<file path="config.mk">
export PLATFORM = ihp-sg13g2
export DESIGN_NAME = adc_scan_sequencer_flat
export DESIGN_NICKNAME = d
export VERILOG_FILES = /design/src/rtl/adc_scan_if.sv /design/src/rtl/adc_scan_sequencer.sv /design/src/flat_wrapper.sv
export SDC_FILE = /design/constraint.sdc
export NUM_CORES = 1
export LEC_CHECK = 0
export BUFFER_PORTS_ARGS = -buffer_cell sg13g2_buf_2
export CAP_MARGIN = 20
export CORE_UTILIZATION = 59
export DETAILED_ROUTE_END_ITERATION = 7
export GPL_TIMING_DRIVEN = 0
export PLACE_DENSITY_LB_ADDON = 0.12
export SLEW_MARGIN = 15
export SYNTH_ARGS = -nofsm -noshare
export SYNTH_HDL_FRONTEND = slang
export SYNTH_SLANG_ARGS = --single-unit
</file>
<file path="constraint.sdc">
create_clock -name wb_clk_i -period 2 [get_ports wb_clk_i]
set_input_delay 0.4 -clock wb_clk_i [delete_from_list [all_inputs] [get_ports wb_clk_i]]
set_output_delay 0.4 -clock wb_clk_i [all_outputs]
set_load 0.01 [all_outputs]
</file>
<file path="src/rtl/adc_scan_if.sv">
// ADC front-end handshake bundle used by adc_scan_sequencer.
// The sequencer takes the master side: it drives the request and channel, and receives the ack and data.
interface adc_scan_if #(
  parameter int CH_W   = 3,
  parameter int DATA_W = 16
);
  logic              adc_req_o;
  logic [CH_W-1:0]   adc_ch_o;
  logic              adc_ack_i;
  logic [DATA_W-1:0] adc_data_i;

  modport master (output adc_req_o, adc_ch_o, input adc_ack_i, adc_data_i);
  modport slave  (input adc_req_o, adc_ch_o, output adc_ack_i, adc_data_i);
endinterface

</file>
<file path="src/rtl/adc_scan_sequencer.sv">
// Periodic or one-shot scan of the masked ADC channels, keeping the latest result for each channel.
// Define SCAN_AVG_EN to average four back-to-back conversions per channel.
module adc_scan_sequencer #(
  parameter int NUM_CH  = 8,
  parameter int CH_W    = 3,
  parameter int DATA_W  = 16,
  parameter int TIMEOUT = 255
) (
  input  logic              wb_clk_i,
  input  logic              rst_ni,
  input  logic              cfg_en_i,
  input  logic              cfg_single_i,
  input  logic [NUM_CH-1:0] cfg_ch_mask_i,
  input  logic [15:0]       cfg_period_i,
  input  logic              clr_i,
  adc_scan_if.master        adc,
  input  logic [CH_W-1:0]   rd_ch_i,
  output logic [DATA_W-1:0] rd_data_o,
  output logic [NUM_CH-1:0] valid_o,
  output logic              busy_o,
  output logic              scan_done_o,
  output logic              err_o
);

  localparam int TO_W = $clog2(TIMEOUT + 1);

  localparam logic [2:0] S_IDLE = 3'd0;
  localparam logic [2:0] S_WAIT = 3'd1;
  localparam logic [2:0] S_REQ  = 3'd2;
  localparam logic [2:0] S_NEXT = 3'd3;
  localparam logic [2:0] S_DONE = 3'd4;

  logic [2:0]        state;
  logic [CH_W:0]     ptr;
  logic [CH_W-1:0]   ptr_idx;
  logic [CH_W-1:0]   ch_q;
  logic [15:0]       period_cnt;
  logic [15:0]       period_ld;
  logic [TO_W-1:0]   to_cnt;
  logic              single_q;
  logic [DATA_W-1:0] result [NUM_CH];
  logic [NUM_CH-1:0] valid_q;
  logic              err_q;
  logic              ack;
  logic              expire;
  logic              ptr_end;
  logic              last_conv;
  logic              redo;
  logic [DATA_W-1:0] store_data;

  assign period_ld = (cfg_period_i == 16'd0) ? 16'd1 : cfg_period_i;
  assign ack       = (state == S_REQ) && adc.adc_ack_i;
  assign expire    = (state == S_REQ) && !adc.adc_ack_i && (to_cnt == TO_W'(TIMEOUT - 1));
  assign ptr_end   = (ptr == (CH_W+1)'(NUM_CH));
  assign ptr_idx   = ptr[CH_W-1:0];

`ifdef SCAN_AVG_EN
  logic [1:0]        avg_cnt;
  logic [DATA_W+1:0] sum_q;
  logic [DATA_W+1:0] sum_next;

  assign sum_next   = sum_q + {2'b00, adc.adc_data_i};
  assign last_conv  = (avg_cnt == 2'd3);
  assign redo       = (avg_cnt != 2'd0);
  assign store_data = sum_next[DATA_W+1:2];

  // A timeout on any of the four conversions throws away the partial sum.
  always_ff @(posedge wb_clk_i or negedge rst_ni) begin
    if (!rst_ni) begin
      avg_cnt <= 2'd0;
      sum_q   <= '0;
    end else if (expire || (ack && last_conv)) begin
      avg_cnt <= 2'd0;
      sum_q   <= '0;
    end else if (ack) begin
      avg_cnt <= avg_cnt + 2'd1;
      sum_q   <= sum_next;
    end
  end
`else
  assign last_conv  = 1'b1;
  assign redo       = 1'b0;
  assign store_data = adc.adc_data_i;
`endif

  // The period counter runs from scan start in every non-IDLE state, so a long scan leaves it at 0
  // and the next scan starts straight after a single WAIT cycle.
  always_ff @(posedge wb_clk_i or negedge rst_ni) begin
    if (!rst_ni) begin
      state      <= S_IDLE;
      ptr        <= '0;
      ch_q       <= '0;
      period_cnt <= 16'd0;
      single_q   <= 1'b0;
    end else begin
      if (state != S_IDLE && period_cnt != 16'd0)
        period_cnt <= period_cnt - 16'd1;
      case (state)
        S_IDLE: begin
          if (cfg_en_i || cfg_single_i) begin
            state      <= S_NEXT;
            period_cnt <= period_ld;
            ptr        <= '0;
            single_q   <= ~cfg_en_i;
          end
        end
        S_NEXT: begin
          if (ptr_end) begin
            state <= S_DONE;
          end else if (redo || cfg_ch_mask_i[ptr_idx]) begin
            state <= S_REQ;
            ch_q  <= ptr_idx;
          end else begin
            ptr <= ptr + 1'b1;
          end
        end
        S_REQ: begin
          if (ack) begin
            state <= S_NEXT;
            if (last_conv)
              ptr <= ptr + 1'b1;
          end else if (expire) begin
            state <= S_NEXT;
            ptr   <= ptr + 1'b1;
          end
        end
        S_DONE: state <= (single_q || !cfg_en_i) ? S_IDLE : S_WAIT;
        S_WAIT: begin
          if (period_cnt <= 16'd1) begin
            state      <= S_NEXT;
            period_cnt <= period_ld;
            ptr        <= '0;
          end
        end
        default: state <= S_IDLE;
      endcase
    end
  end

  always_ff @(posedge wb_clk_i or negedge rst_ni) begin
    if (!rst_ni)
      to_cnt <= '0;
    else if (state != S_REQ)
      to_cnt <= '0;
    else
      to_cnt <= to_cnt + 1'b1;
  end

  // A clear and a set in the same cycle leave the flag set.
  always_ff @(posedge wb_clk_i or negedge rst_ni) begin
    if (!rst_ni) begin
      valid_q <= '0;
      err_q   <= 1'b0;
      for (int i = 0; i < NUM_CH; i++)
        result[i] <= '0;
    end else begin
      if (clr_i) begin
        valid_q <= '0;
        err_q   <= 1'b0;
      end
      if (ack && last_conv) begin
        result[ch_q]  <= store_data;
        valid_q[ch_q] <= 1'b1;
      end
      if (expire)
        err_q <= 1'b1;
    end
  end

  assign adc.adc_req_o = (state == S_REQ);
  assign adc.adc_ch_o  = ch_q;
  assign rd_data_o     = result[rd_ch_i];
  assign valid_o       = valid_q;
  assign err_o         = err_q;
  assign busy_o        = (state == S_REQ) || (state == S_NEXT);
  assign scan_done_o   = (state == S_DONE);

endmodule
</file>
<file path="src/flat_wrapper.sv">
// flat-port wrapper written by rule: the top's interface ports become plain ports
module adc_scan_sequencer_flat 
#(
  parameter int NUM_CH  = 8,
  parameter int CH_W    = 3,
  parameter int DATA_W  = 16,
  parameter int TIMEOUT = 255
)
  (wb_clk_i, rst_ni, cfg_en_i, cfg_single_i, cfg_ch_mask_i, cfg_period_i, clr_i, rd_ch_i, rd_data_o, valid_o, busy_o, scan_done_o, err_o, adc_adc_req_o, adc_adc_ch_o, adc_adc_ack_i, adc_adc_data_i);
  adc_scan_if #(.CH_W(CH_W), .DATA_W(DATA_W)) adc_i ();
  input  logic wb_clk_i;
  input  logic rst_ni;
  input  logic cfg_en_i;
  input  logic cfg_single_i;
  input  logic [NUM_CH-1:0] cfg_ch_mask_i;
  input  logic [15:0] cfg_period_i;
  input  logic clr_i;
  input  logic [CH_W-1:0] rd_ch_i;
  output logic [DATA_W-1:0] rd_data_o;
  output logic [NUM_CH-1:0] valid_o;
  output logic busy_o;
  output logic scan_done_o;
  output logic err_o;
  output wire logic [$bits(adc_i.adc_req_o)-1:0] adc_adc_req_o;
  output wire logic [$bits(adc_i.adc_ch_o)-1:0] adc_adc_ch_o;
  input wire logic [$bits(adc_i.adc_ack_i)-1:0] adc_adc_ack_i;
  input wire logic [$bits(adc_i.adc_data_i)-1:0] adc_adc_data_i;
  assign adc_adc_req_o = adc_i.adc_req_o;
  assign adc_adc_ch_o = adc_i.adc_ch_o;
  assign adc_i.adc_ack_i = adc_adc_ack_i;
  assign adc_i.adc_data_i = adc_adc_data_i;
  adc_scan_sequencer #(.NUM_CH(NUM_CH), .CH_W(CH_W), .DATA_W(DATA_W), .TIMEOUT(TIMEOUT)) u_core (.wb_clk_i(wb_clk_i), .rst_ni(rst_ni), .cfg_en_i(cfg_en_i), .cfg_single_i(cfg_single_i), .cfg_ch_mask_i(cfg_ch_mask_i), .cfg_period_i(cfg_period_i), .clr_i(clr_i), .adc(adc_i), .rd_ch_i(rd_ch_i), .rd_data_o(rd_data_o), .valid_o(valid_o), .busy_o(busy_o), .scan_done_o(scan_done_o), .err_o(err_o));
endmodule
</file>
# Word-level counts from Yosys, hierarchy flattened
# Cells that the tools add are included.
# classes
addsub	3
n_lt_le_gt_ge	7
n_eq_ne	13
muxes	35
bitwise_logic	5
n_reduce_logical	21
# op_table
op	n
$bwmux 128	1
$mux 16	7
$bmux 16 s3	1
$demux 16 s3	1
$pmux 16 s2	1
$mux 4	6
$mux 8	3
$mux 3	6
$le 16x1->1 const B	1
$logic_not 16->1	1
$pmux 4 s4	1
$reduce_bool 16->1	1
$sub 16x1->16 const B	1
$pmux 3 s5	1
$add 8x1->8 const B	1
$eq 8x8->1 const B	1
$ge 4x4->1 const B	2
$lt 3x4->1 const B	2
$not 3->4	2
$or 8x8->8	1
$eq 3x2->1 const B	2
$logic_and 1x1->1	6
$ne 3x1->1 const B	2
$reduce_and 6->1	1
22 further kinds	32
# word_totals
register_bits	172
input_bits	49
output_inout_bits	31

# Logic depth before layout (Yosys ltp)
# Gate-level depths: netlist (run 1).
# depth
word_depth	6
ltp_mapped	12
ltp_nobuf	7

# Least setup slack after synthesis (run 1)
# Ideal clock, no wire load.
# synth_timing
path_type	input-to-output
from	in rd_ch_i[2]
to	out rd_data_o[0]
arrival_ns	1.335
required_ns	1.600
setup_slack_ns	0.265
stages	4
path_cell_list	buf_1 -> buf_1 -> mux4_1 -> mux2_1
# synth_via
elab_chain_len	4
# synth_lines
item	line_no	text
start, declared	flat_wrapper.sv:18	input logic [CH_W-1:0] rd_ch_i;
$not 3->4 (implied by the code)	adc_scan_sequencer.sv:172	assign rd_data_o = result[rd_ch_i];
$bmux 16 s3	adc_scan_sequencer.sv:172	
$mux 16 (implied by the code) (2 in a row)	adc_scan_sequencer.sv:172	
end, declared	flat_wrapper.sv:19	output logic [DATA_W-1:0] rd_data_o;
# Every way passes these cells. The select of a mux whose other input is x is not followed.

# Worst setup path in the final report (run 1)
# layout_timing
from	in rd_ch_i[0]
to	out rd_data_o[13]
# Same word-level chain as after synthesis.

==> out/metrics.csv, run 1 <==
stage,metric,value,unit
status,status,finished with violations,
status,violations,fanout limit,
worst_setup_path,critPathArrivalTime,1.53,ns
sta,relSlewSlack,0.848,
worst_setup_path,crit_chain,buf_1 > buf_1 > buf_1 > mux4_1 > mux2_1 > buf_2,
floorplanning,io_pins,80,
sta,tightestPinTransition,0.381,ns
worst_setup_path,critPathBufInv,4,
synthesis,ys_seq_elements,172,
place,gp_congestion,0.539,
cts,cts_buffers,49,
worst_setup_path,slowest_stage,buf_1,
worst_hold_path,hold_path.class,input port to register,
cells_and_area,final_common_cell,dfrbpq_1,
worst_setup_path,crit_fanout,8,
grt,grt_pass1_wl,41700,um
power,ir_worst_vdd,6.19,mV
synthesis,netlist_area,15000,sq um
synthesis,syn_avg_cell_area,24.8,sq um
route,wl_per_cell,34.8,um
sta,fanout_violations,1,
worst_setup_path,cp_data_required_time,1.60,ns
route,dr_total_vias,5283,
cts,path_clk_slew,0.03,ns
cells_and_area,fin_area,17500,sq um
route,vias_per_cell,6.82,
cells_and_area,num-nets-final,814,
route,drc_errors,0,
synthesis,syn_inst,604,
cells_and_area,drive_gt1_frac,0.188,
synthesis,ys_seq_area_frac,0.562,
sta,finalCritPeriodShare,0.965,
place,place_area,15900,sq um
sta,skew,0.00834,ns
place,dpl.hpwl,19400,um
power,p_int,10.2,mW
power,pwr_density_cell,731,nW/um^2
cells_and_area,num_antenna_cells,0,
grt,gr-total-overflow,0,
cts,htree_levels,5,
route,drt-total-wl,26900,um
cts,clock_latency,0.38,ns
synthesis,syn_nets,653,
sta,slew_viol_final,0,
floorplanning,fp.dieArea,37800,sq um
synthesis,ys.flop_type,dfrbpq_1,
cells_and_area,final_util,0.711,
cts,cts_tree,built,
grt,antenna_found_initial,0,
grt,grtUsageTotal,0.0960,
cells_and_area,final_cell_mix,"172 x dfrbpq_1, 150 x mux2_1, 79 x buf_1",
grt,grt_max_degree,17,
synthesis,ys.warnings.count,1,
floorplanning,nWellTaps,0,
power,pwr-share-comb,0.186,
worst_setup_path,crit_top_cell,buf_1,
floorplanning,chipWidth,194,um
route,firstDrtPassIters,4,
floorplanning,start_util,0.609,
sta,rsz0062_at_grt,no,
route,drtAntennaViolNets,0,
sta,tns,0,ns
job,drv_cap,0,
cts,cts.sinks,172,
grt,grt_pass1_vias,5878,
floorplanning,fp-row-count,41,
sta,finalHoldViolCount,0,
worst_setup_path,end_kind,output port,
worst_setup_path,crit_type,input port to output port,
sta,max_freq,0.518,GHz
power,power_switching,2.55,mW
cts,clock-root-buffer,buf_8,
power,power_frac_seq,0.539,
worst_setup_path,path_delay_family,buffers and inverters,
sta,setup_viol,0,
synthesis,synth.distinct_cells,38,
sta,fin_hold_ws,0.183,ns
floorplanning,dieHeight,194,um
place,port_buffers,59,
cells_and_area,area_growth,16.6,%
floorplanning,core-area,24600,sq um
route,drtIter0Drc,293,
power,switching_share,0.199,
worst_setup_path,cp-start-kind,input port,
sta,fin_crit,1.93,ns
power,clkPwrFrac,0.275,
power,power_leakage,597,nW
worst_setup_path,slowest_delay,0.33,ns
cts,cts_buffer_depth,3,
[power by group through the flow]
stage          Combinational [mW]  Sequential, mW  Clock (mW)
4_1_cts                      2.39            6.90        3.54
3_3_place_gp                 2.25            6.89           0
6_report                     2.37            6.90        3.51
2_1_floorplan                1.79            6.77           0
3_5_place_dp                 2.36            6.93           0
5_1_grt                      2.58            6.99        3.70
[layer usage]
metal / up-vias / wire length (um) / global-route usage
Metal3: 65 / 12300 / 0.157
Metal2: 2536 / 14200 / 0.235
Metal1: 2680 / - / -
Metal4: 2 / 382 / 0
Metal5: - / 15 / 0
[flip-flops by register name, indices dropped and copies added (netlist names)]
register,count
u_core.adc.adc_ch_o,3
u_core.err_o,1
u_core.period_cnt,16
u_core.ptr,4
u_core.result,128
u_core.single_q,1
u_core.state,3
u_core.to_cnt,8
u_core.valid_o,8
[final timing paths]
| check | from | to | slack, ns | cells past startpoint |
|---|---|---|---|---|
| min | cfg_en_i | u_core.single_q$_DFFE_PN0P_ | 0.18 | 2 |
| min reg2reg | u_core.single_q$_DFFE_PN0P_ | u_core.single_q$_DFFE_PN0P_ | 0.28 | 2 |
| max reg2reg | u_core.state[2]$_DFFE_PN0P_ | u_core.result[109]$_DFFE_PN0P_ | 0.20 | 13 |
| max | rd_ch_i[0] | rd_data_o[13] | 0.07 | 6 |
| min in group asynchronous | rst_ni | u_core.ptr[3]$_DFFE_PN0P_ | 0.37 | 2 |
| max in group asynchronous | rst_ni | u_core.result[60]$_DFFE_PN0P_ | 0.87 | 5 |
[cells by family after synthesis]
logic type,Yosys count,synth area share
compound gates,45,0.0290
xor+xnor,15,0.0145
buf+inv,70,0.0544
flops,172,0.562
mux,184,0.268
simple gates,118,0.0726
[what timing repair did]
item                                    CTS  global route
hold buffers                              0             0
endpoints found under the setup margin   14            11
gates resized for setup                   4             2
setup buffers                             0             0
gates cloned                              0             0
[metrics by stage]
stage	instances	setup WS, ns	power, mW
after CTS	775	0.0233	12.8
final	775	0.0701	12.8
after global placement	663	-0.643	9.14
after floorplan	604	0.265	8.57
after global routing	775	0.0172	13.3
after detailed placement	714	-0.227	9.29
[cell usage after synthesis, types with 9 or more instances]
cell	number	share of area
mux2_1	150	0.18
o21ai_1	26	0.016
a21oi_1	11	0.0067
nor3_1	11	0.0067
dfrbpq_1	172	0.56
nand2b_1	15	0.0091
buf_1	31	0.015
mux4_1	34	0.086
xnor2_1	9	0.0087
nand3_1	10	0.0060
nand2_1	22	0.011
buf_8	14	0.022
inv_1	12	0.0044
nor2_1	21	0.010
[cell type report]
cell class                      instances  area (sq um)
Timing Repair Buffer                  110           927
Inverter                               14          87.1
Clock buffer                           49          1500
Multi-Input combinational cell        362          5760
Buffer                                 56           729
Sequential cell                       172          8430
Fill cell                             991          7130
Clock inverter                         12          65.3
Note: power is estimated with default switching activity, not from simulation.
==> inputs of run 2 (changes only) <==
Settings changed: CORE_UTILIZATION 59 to 63.
Clock period 2 ns to 2.28 ns, I/O delays scaled along.
==> run 2 against run 1 <==
The run still ends with fanout limit unresolved. Total power fell by 12%. Sequential cell count did not move. Via count rose by 0.13%. Core utilization rose by 4.2 points. Critical path type unchanged. Critical endpoint unchanged. Largest cell class unchanged. Largest power group unchanged.
==> out/metrics.csv, run 2 (synthesis results as in run 1) <==
stage,metric,value,unit,change
power,pwr-share-comb,0.185,,about the same
place,port_buffers,59,,unchanged
worst_setup_path,critPathBufInv,4,,unchanged
grt,gr-total-overflow,0,,unchanged
sta,skew,0.0138,ns,+0.00544 ns
cells_and_area,drive_gt1_frac,0.188,,unchanged
cts,htree_levels,5,,unchanged
status,violations,fanout limit,,
worst_setup_path,slowest_stage,mux4_1,,
sta,fin_crit,2.10,ns,
floorplanning,io_pins,80,,unchanged
cells_and_area,biggestRegsByFlops,"u_core.result (128), u_core.period_cnt (16)",,
power,power_leakage,516,nW,-14%
cells_and_area,area_growth,16.5,%,about the same
sta,fin_hold_ws,0.240,ns,+0.0566 ns
grt,grt.metal4_usage,0.00237,,+0.00237
cts,cts_resized,3,,-1
route,firstDrtPassIters,4,,unchanged
cts,clock_latency,0.38,ns,about the same
place,dpl.hpwl,19400,um,about the same
sta,tns,0,ns,unchanged
cts,cts_buffers,49,,unchanged
cells_and_area,fin_area,17500,sq um,about the same
worst_setup_path,cp_data_required_time,1.82,ns,+0.22 ns
power,ir_worst_vdd,17.2,mV,+180%
floorplanning,core-area,23200,sq um,-5.7%
cells_and_area,final_util,0.753,,+0.0421
power,power,11.2,mW,-12%
floorplanning,fp-row-count,40,,-2.4%
route,wl_metal3,11700,um,-5.3%
sta,fin_ws,0.183,ns,+0.113 ns
floorplanning,start_util,0.646,,+0.0367
worst_setup_path,crit_chain,buf_1 > buf_1 > buf_2 > mux4_1 > mux2_1 > buf_2,,
sta,max_freq,0.477,GHz,
place,dpl_worst_slack,-0.0372,ns,+0.190 ns
grt,grtUsagemetal2,0.254,,+0.0190
cts,cts_hold_buf,0,,unchanged
power,p_int,8.98,mW,-12%
floorplanning,fp.dieArea,35800,sq um,-5.2%
route,wl_metal2,14100,um,-0.80%
worst_setup_path,end_kind,output port,,
cells_and_area,regMostFlops,u_core.result,,
grt,grt_max_degree,17,,unchanged
floorplanning,chipWidth,189,um,-2.6%
cells_and_area,largest_register_ffs,128,,unchanged
route,drtIter0Drc,261,,-11%
place,place_area,15900,sq um,unchanged
sta,relSlewSlack,0.860,,+0.0115
cts,post_cts.repair.setup_buffers,0,,unchanged
cts,cts_tree,built,,
worst_setup_path,slowest_delay,0.29,ns,-0.04 ns
grt,antenna_found_initial,0,,unchanged
cts,cts_buffer_depth,3,,unchanged
grt,grt_pass1_wl,40900,um,-1.9%
sta,rsz0062_at_grt,no,,
grt,grt.busiest_layer,Metal2,,
worst_setup_path,crit_fanout,8,,unchanged
sta,tightestPinTransition,0.352,ns,-0.0288 ns
worst_setup_path,path_delay_family,buffers and inverters,,
cells_and_area,final_cell_mix,"172 x dfrbpq_1, 150 x mux2_1, 79 x buf_1",,
sta,fanout_violations,1,,unchanged
cells_and_area,num-nets-final,814,,unchanged
route,drtAntennaViolNets,0,,unchanged
grt,grt_pass1_vias,5751,,-2.2%
route,drc_errors,0,,unchanged
sta,setup_viol,0,,unchanged
cells_and_area,final_cell_count_no_fill,775,,unchanged
worst_setup_path,critPathArrivalTime,1.64,ns,+0.11 ns
worst_hold_path,hold_path.class,input port to register,,
route,dr_total_vias,5290,,+0.13%
cells_and_area,num_antenna_cells,0,,unchanged
job,drv_cap,0,,unchanged
route,drt-total-wl,26300,um,-2.2%
route,dr_wl_metal4,556,um,+46%
power,clkPwrFrac,0.276,,about the same
sta,finalCritPeriodShare,0.920,,
cts,clock-root-buffer,buf_8,,
route,wl_per_cell,34.0,um,-2.2%
grt,metal3_usage,0.157,,about the same
cts,path_clk_slew,0.03,ns,about the same
place,placed_cells,714,,unchanged
worst_setup_path,cp-start-kind,input port,,
power,pwr_density_cell,642,nW/um^2,-12%
route,vias_per_cell,6.83,,+0.13%
power,power_switching,2.23,mW,-12%
sta,finalHoldViolCount,0,,unchanged
power,switching_share,0.199,,about the same
floorplanning,nWellTaps,0,,unchanged
sta,slew_viol_final,0,,unchanged
status,status,finished with violations,,
grt,grtUsageTotal,0.101,,+0.00472
power,power_frac_seq,0.540,,about the same
worst_setup_path,crit_type,input port to output port,,
cells_and_area,final_common_cell,dfrbpq_1,,
floorplanning,dieHeight,189,um,-2.6%
cts,cts.sinks,172,,unchanged
place,gp_congestion,0.521,,-3.4%
-- run 2: cell count changes in the layout (fill, tap and decap cells not counted) --
cell	delta
buf_2	+3
buf_4	-3
-- run 2: worst register-to-register path, stage by stage, from the launching register on --
cell and delay (ns):
dfrbpq_1 0.18, buf_8 0.08, nand2b_2 0.17, inv_4 0.06, nand2_2 0.06, buf_8 0.09
inv_4 0.02, nand3_1 0.10, buf_2 0.14, nor2b_2 0.07, buf_8 0.11, buf_8 0.09
buf_1 0.27, mux2_1 0.23
-- run 2: area by class of cell --
cell class	count	area [sq um]
flip-flops and latches	172	8430
multi-input cells	362	5760
fillers	856	5740
clock buffers	49	1500
repair buffers	110	911
plain buffers	56	729
inverters	14	87.1
clock inverters	12	65.3
-- run 2: path summary, 6_finish.rpt --
path	from	end	slack, ns	cells after the start
max	rd_ch_i[2]	rd_data_o[13]	0.18	6
min	cfg_en_i	u_core.single_q$_DFFE_PN0P_	0.24	2
max reg2reg	u_core.state[2]$_DFFE_PN0P_	u_core.result[67]$_DFFE_PN0P_	0.49	13
min reg2reg	u_core.single_q$_DFFE_PN0P_	u_core.single_q$_DFFE_PN0P_	0.28	2
max in group asynchronous	rst_ni	u_core.to_cnt[0]$_DFF_PN0_	1.30	4
min in group asynchronous	rst_ni	u_core.period_cnt[6]$_DFF_PN0_	0.59	3
-- run 2: power groups by stage --
stage | Sequential [mW] | Combinational, mW | Clock, mW
after floorplan | 5.94 | 1.57 | 0
after global placement | 6.04 | 1.97 | 0
after detailed placement | 6.08 | 2.07 | 0
after CTS | 6.05 | 2.08 | 3.10
after global routing | 6.13 | 2.25 | 3.24
final | 6.05 | 2.07 | 3.09
-- run 2: metal layers --
layer | vias up | share of wire
Metal1 | 2684 | -
Metal4 | 0 | 0.021
Metal5 | - | 0
Metal3 | 80 | 0.44
Metal2 | 2526 | 0.54
==> inputs of run 3 (changes only) <==
Settings changed: CORE_UTILIZATION 63 to 35.
==> run 3 against run 2 <==
The flow still finishes with violations (fanout limit). Final cell count is the same. Combinational power about the same. Total power is essentially flat. Critical path type unchanged. Core utilization decreased by 34 points. Critical endpoint is now rd_data_o[11]. Register-to-register slack got worse by 0.13 ns. Largest cell class unchanged. First-iteration DRC count fell by 8.0%.
==> out/metrics.csv, run 3 (synthesis results as in run 1) <==
stage,metric,value,unit,change
worst_setup_path,path_delay_family,buffers and inverters,,
worst_setup_path,crit_fanout,8,,unchanged
cts,cts_buffer_depth,3,,unchanged
floorplanning,chipWidth,242,um,+28%
floorplanning,core-area,42100,sq um,+81%
power,ir_worst_vdd,7.20,mV,-58%
worst_hold_path,worstHoldStart,cfg_en_i,,
sta,fin_hold_ws,0.235,ns,-0.00538 ns
route,firstDrtPassIters,4,,unchanged
worst_setup_path,cp-start-kind,input port,,
sta,fin_crit,2.16,ns,+0.0648 ns
worst_setup_path,worstSetupStartpoint,rd_ch_i[2],,
cts,path_clk_slew,0.03,ns,about the same
route,drtAntennaViolNets,0,,unchanged
floorplanning,dieHeight,242,um,+28%
cts,cts_resized,3,,unchanged
route,dr_total_vias,5183,,-2.0%
route,drtIter0Drc,240,,-8.0%
route,drt-total-wl,29100,um,+10%
route,vias_per_cell,6.69,,-2.0%
route,wl_per_cell,37.5,um,+10%
cells_and_area,largest_register_ffs,128,,unchanged
floorplanning,fp-row-count,54,,+35%
cts,post_cts.repair.setup_buffers,0,,unchanged
worst_hold_path,hold_path.class,input port to register,,
cells_and_area,area_growth,16.5,%,unchanged
cells_and_area,fin_area,17500,sq um,unchanged
place,dpl_worst_slack,-0.106,ns,-0.0692 ns
grt,grt_max_degree,17,,unchanged
cells_and_area,final_util,0.415,,-0.338
worst_setup_path,cp_data_required_time,1.82,ns,about the same
sta,max_freq,0.463,GHz,-3.0%
cells_and_area,num_antenna_cells,0,,unchanged
sta,finalCritPeriodShare,0.948,,+0.0284
job,drv_cap,0,,unchanged
grt,antenna_found_initial,0,,unchanged
cells_and_area,biggestRegsByFlops,"u_core.result (128), u_core.period_cnt (16)",,
cts,clock_latency,0.37,ns,about the same
cts,cts_hold_buf,0,,unchanged
cts,htree_levels,5,,unchanged
grt,grt_pass1_wl,43800,um,+7.1%
place,place_area,15900,sq um,unchanged
cells_and_area,num-nets-final,814,,unchanged
cells_and_area,final_common_cell,dfrbpq_1,,
worst_setup_path,end_kind,output port,,
cts,cts_buffers,49,,unchanged
floorplanning,nWellTaps,0,,unchanged
worst_setup_path,critPathBufInv,4,,unchanged
sta,setup_viol,0,,unchanged
cts,cts.sinks,172,,unchanged
status,status,finished with violations,,
worst_setup_path,crit_chain,buf_1 > buf_1 > buf_2 > mux4_1 > mux2_1 > buf_2,,
status,violations,fanout limit,,
sta,skew,0.00461,ns,-0.00917 ns
worst_setup_path,critPathArrivalTime,1.71,ns,+0.07 ns
sta,fanout_violations,1,,unchanged
grt,gr-total-overflow,0,,unchanged
cells_and_area,regMostFlops,u_core.result,,
worst_setup_path,r2r-start,u_core.state[2]$_DFFE_PN0P_,,
cells_and_area,drive_gt1_frac,0.188,,unchanged
power,pwr_density_cell,641,nW/um^2,about the same
route,dr_wl_metal4,464,um,-17%
sta,slew_viol_final,0,,unchanged
sta,tightestPinTransition,0.357,ns,+0.00490 ns
place,gp_congestion,0.520,,-0.23%
place,port_buffers,59,,unchanged
sta,finalHoldViolCount,0,,unchanged
sta,fin_ws,0.118,ns,-0.0648 ns
worst_setup_path,slowest_stage,buf_2,,
worst_setup_path,slowest_delay,0.29,ns,about the same
cells_and_area,final_cell_mix,"172 x dfrbpq_1, 150 x mux2_1, 79 x buf_1",,
floorplanning,fp.dieArea,58600,sq um,+63%
route,wl_metal2,15300,um,+8.6%
power,power_leakage,1670,nW,+220%
sta,tns,0,ns,unchanged
place,dpl.hpwl,21100,um,+9.1%
floorplanning,io_pins,80,,unchanged
route,drc_errors,0,,unchanged
floorplanning,start_util,0.356,,-0.290
grt,grtUsageTotal,0.0671,,-0.0336
cts,cts_tree,built,,
route,wl_metal3,13300,um,+14%
cts,clock-root-buffer,buf_8,,
sta,rsz0062_at_grt,no,,
worst_setup_path,crit_type,input port to output port,,
sta,relSlewSlack,0.858,,-0.00196
grt,grt_pass1_vias,5795,,+0.77%
## run 3: cell counts in the layout (fill, tap and decap cells not counted)
No cell type changed its count.
## run 3: metal layers
metal,GRT usage,up-vias,part of all wire
Metal5,0,-,0
Metal4,0.000820,0,0.016
Metal3,0.110,55,0.46
Metal2,0.162,2449,0.53
Metal1,-,2679,-
## run 3: stage by stage
step	instances	total power [mW]
global route	775	11.7
global placement	663	8.08
detailed placement	714	8.17
finish	775	11.2
CTS	775	11.3
floorplan	604	7.52
## run 3: power breakdown
group / internal (mW) / switching [mW] / total, mW
clock: 2.10 / 1.00 / 3.10
sequential: 5.62 / 0.411 / 6.04
combinational: 1.26 / 0.818 / 2.08
total: 8.98 / 2.23 / 11.2
## run 3: final cells by class
| type | count | area, sq um |
|---|---|---|
| Multi-Input combinational cell | 362 | 5760 |
| Clock buffer | 49 | 1500 |
| Fill cell | 2449 | 24600 |
| Buffer | 56 | 729 |
| Sequential cell | 172 | 8430 |
| Timing Repair Buffer | 110 | 911 |
| Inverter | 14 | 87.1 |
| Clock inverter | 12 | 65.3 |
## run 3: final timing paths
path | endpoint | slack [ns] | depth (start not counted)
max | rd_data_o[11] | 0.12 | 6
min | u_core.single_q$_DFFE_PN0P_ | 0.23 | 2
max reg2reg | u_core.result[107]$_DFFE_PN0P_ | 0.36 | 14
min reg2reg | u_core.single_q$_DFFE_PN0P_ | 0.28 | 2
max in group asynchronous | u_core.result[38]$_DFFE_PN0P_ | 0.96 | 5
min in group asynchronous | u_core.to_cnt[3]$_DFF_PN0_ | 0.47 | 2
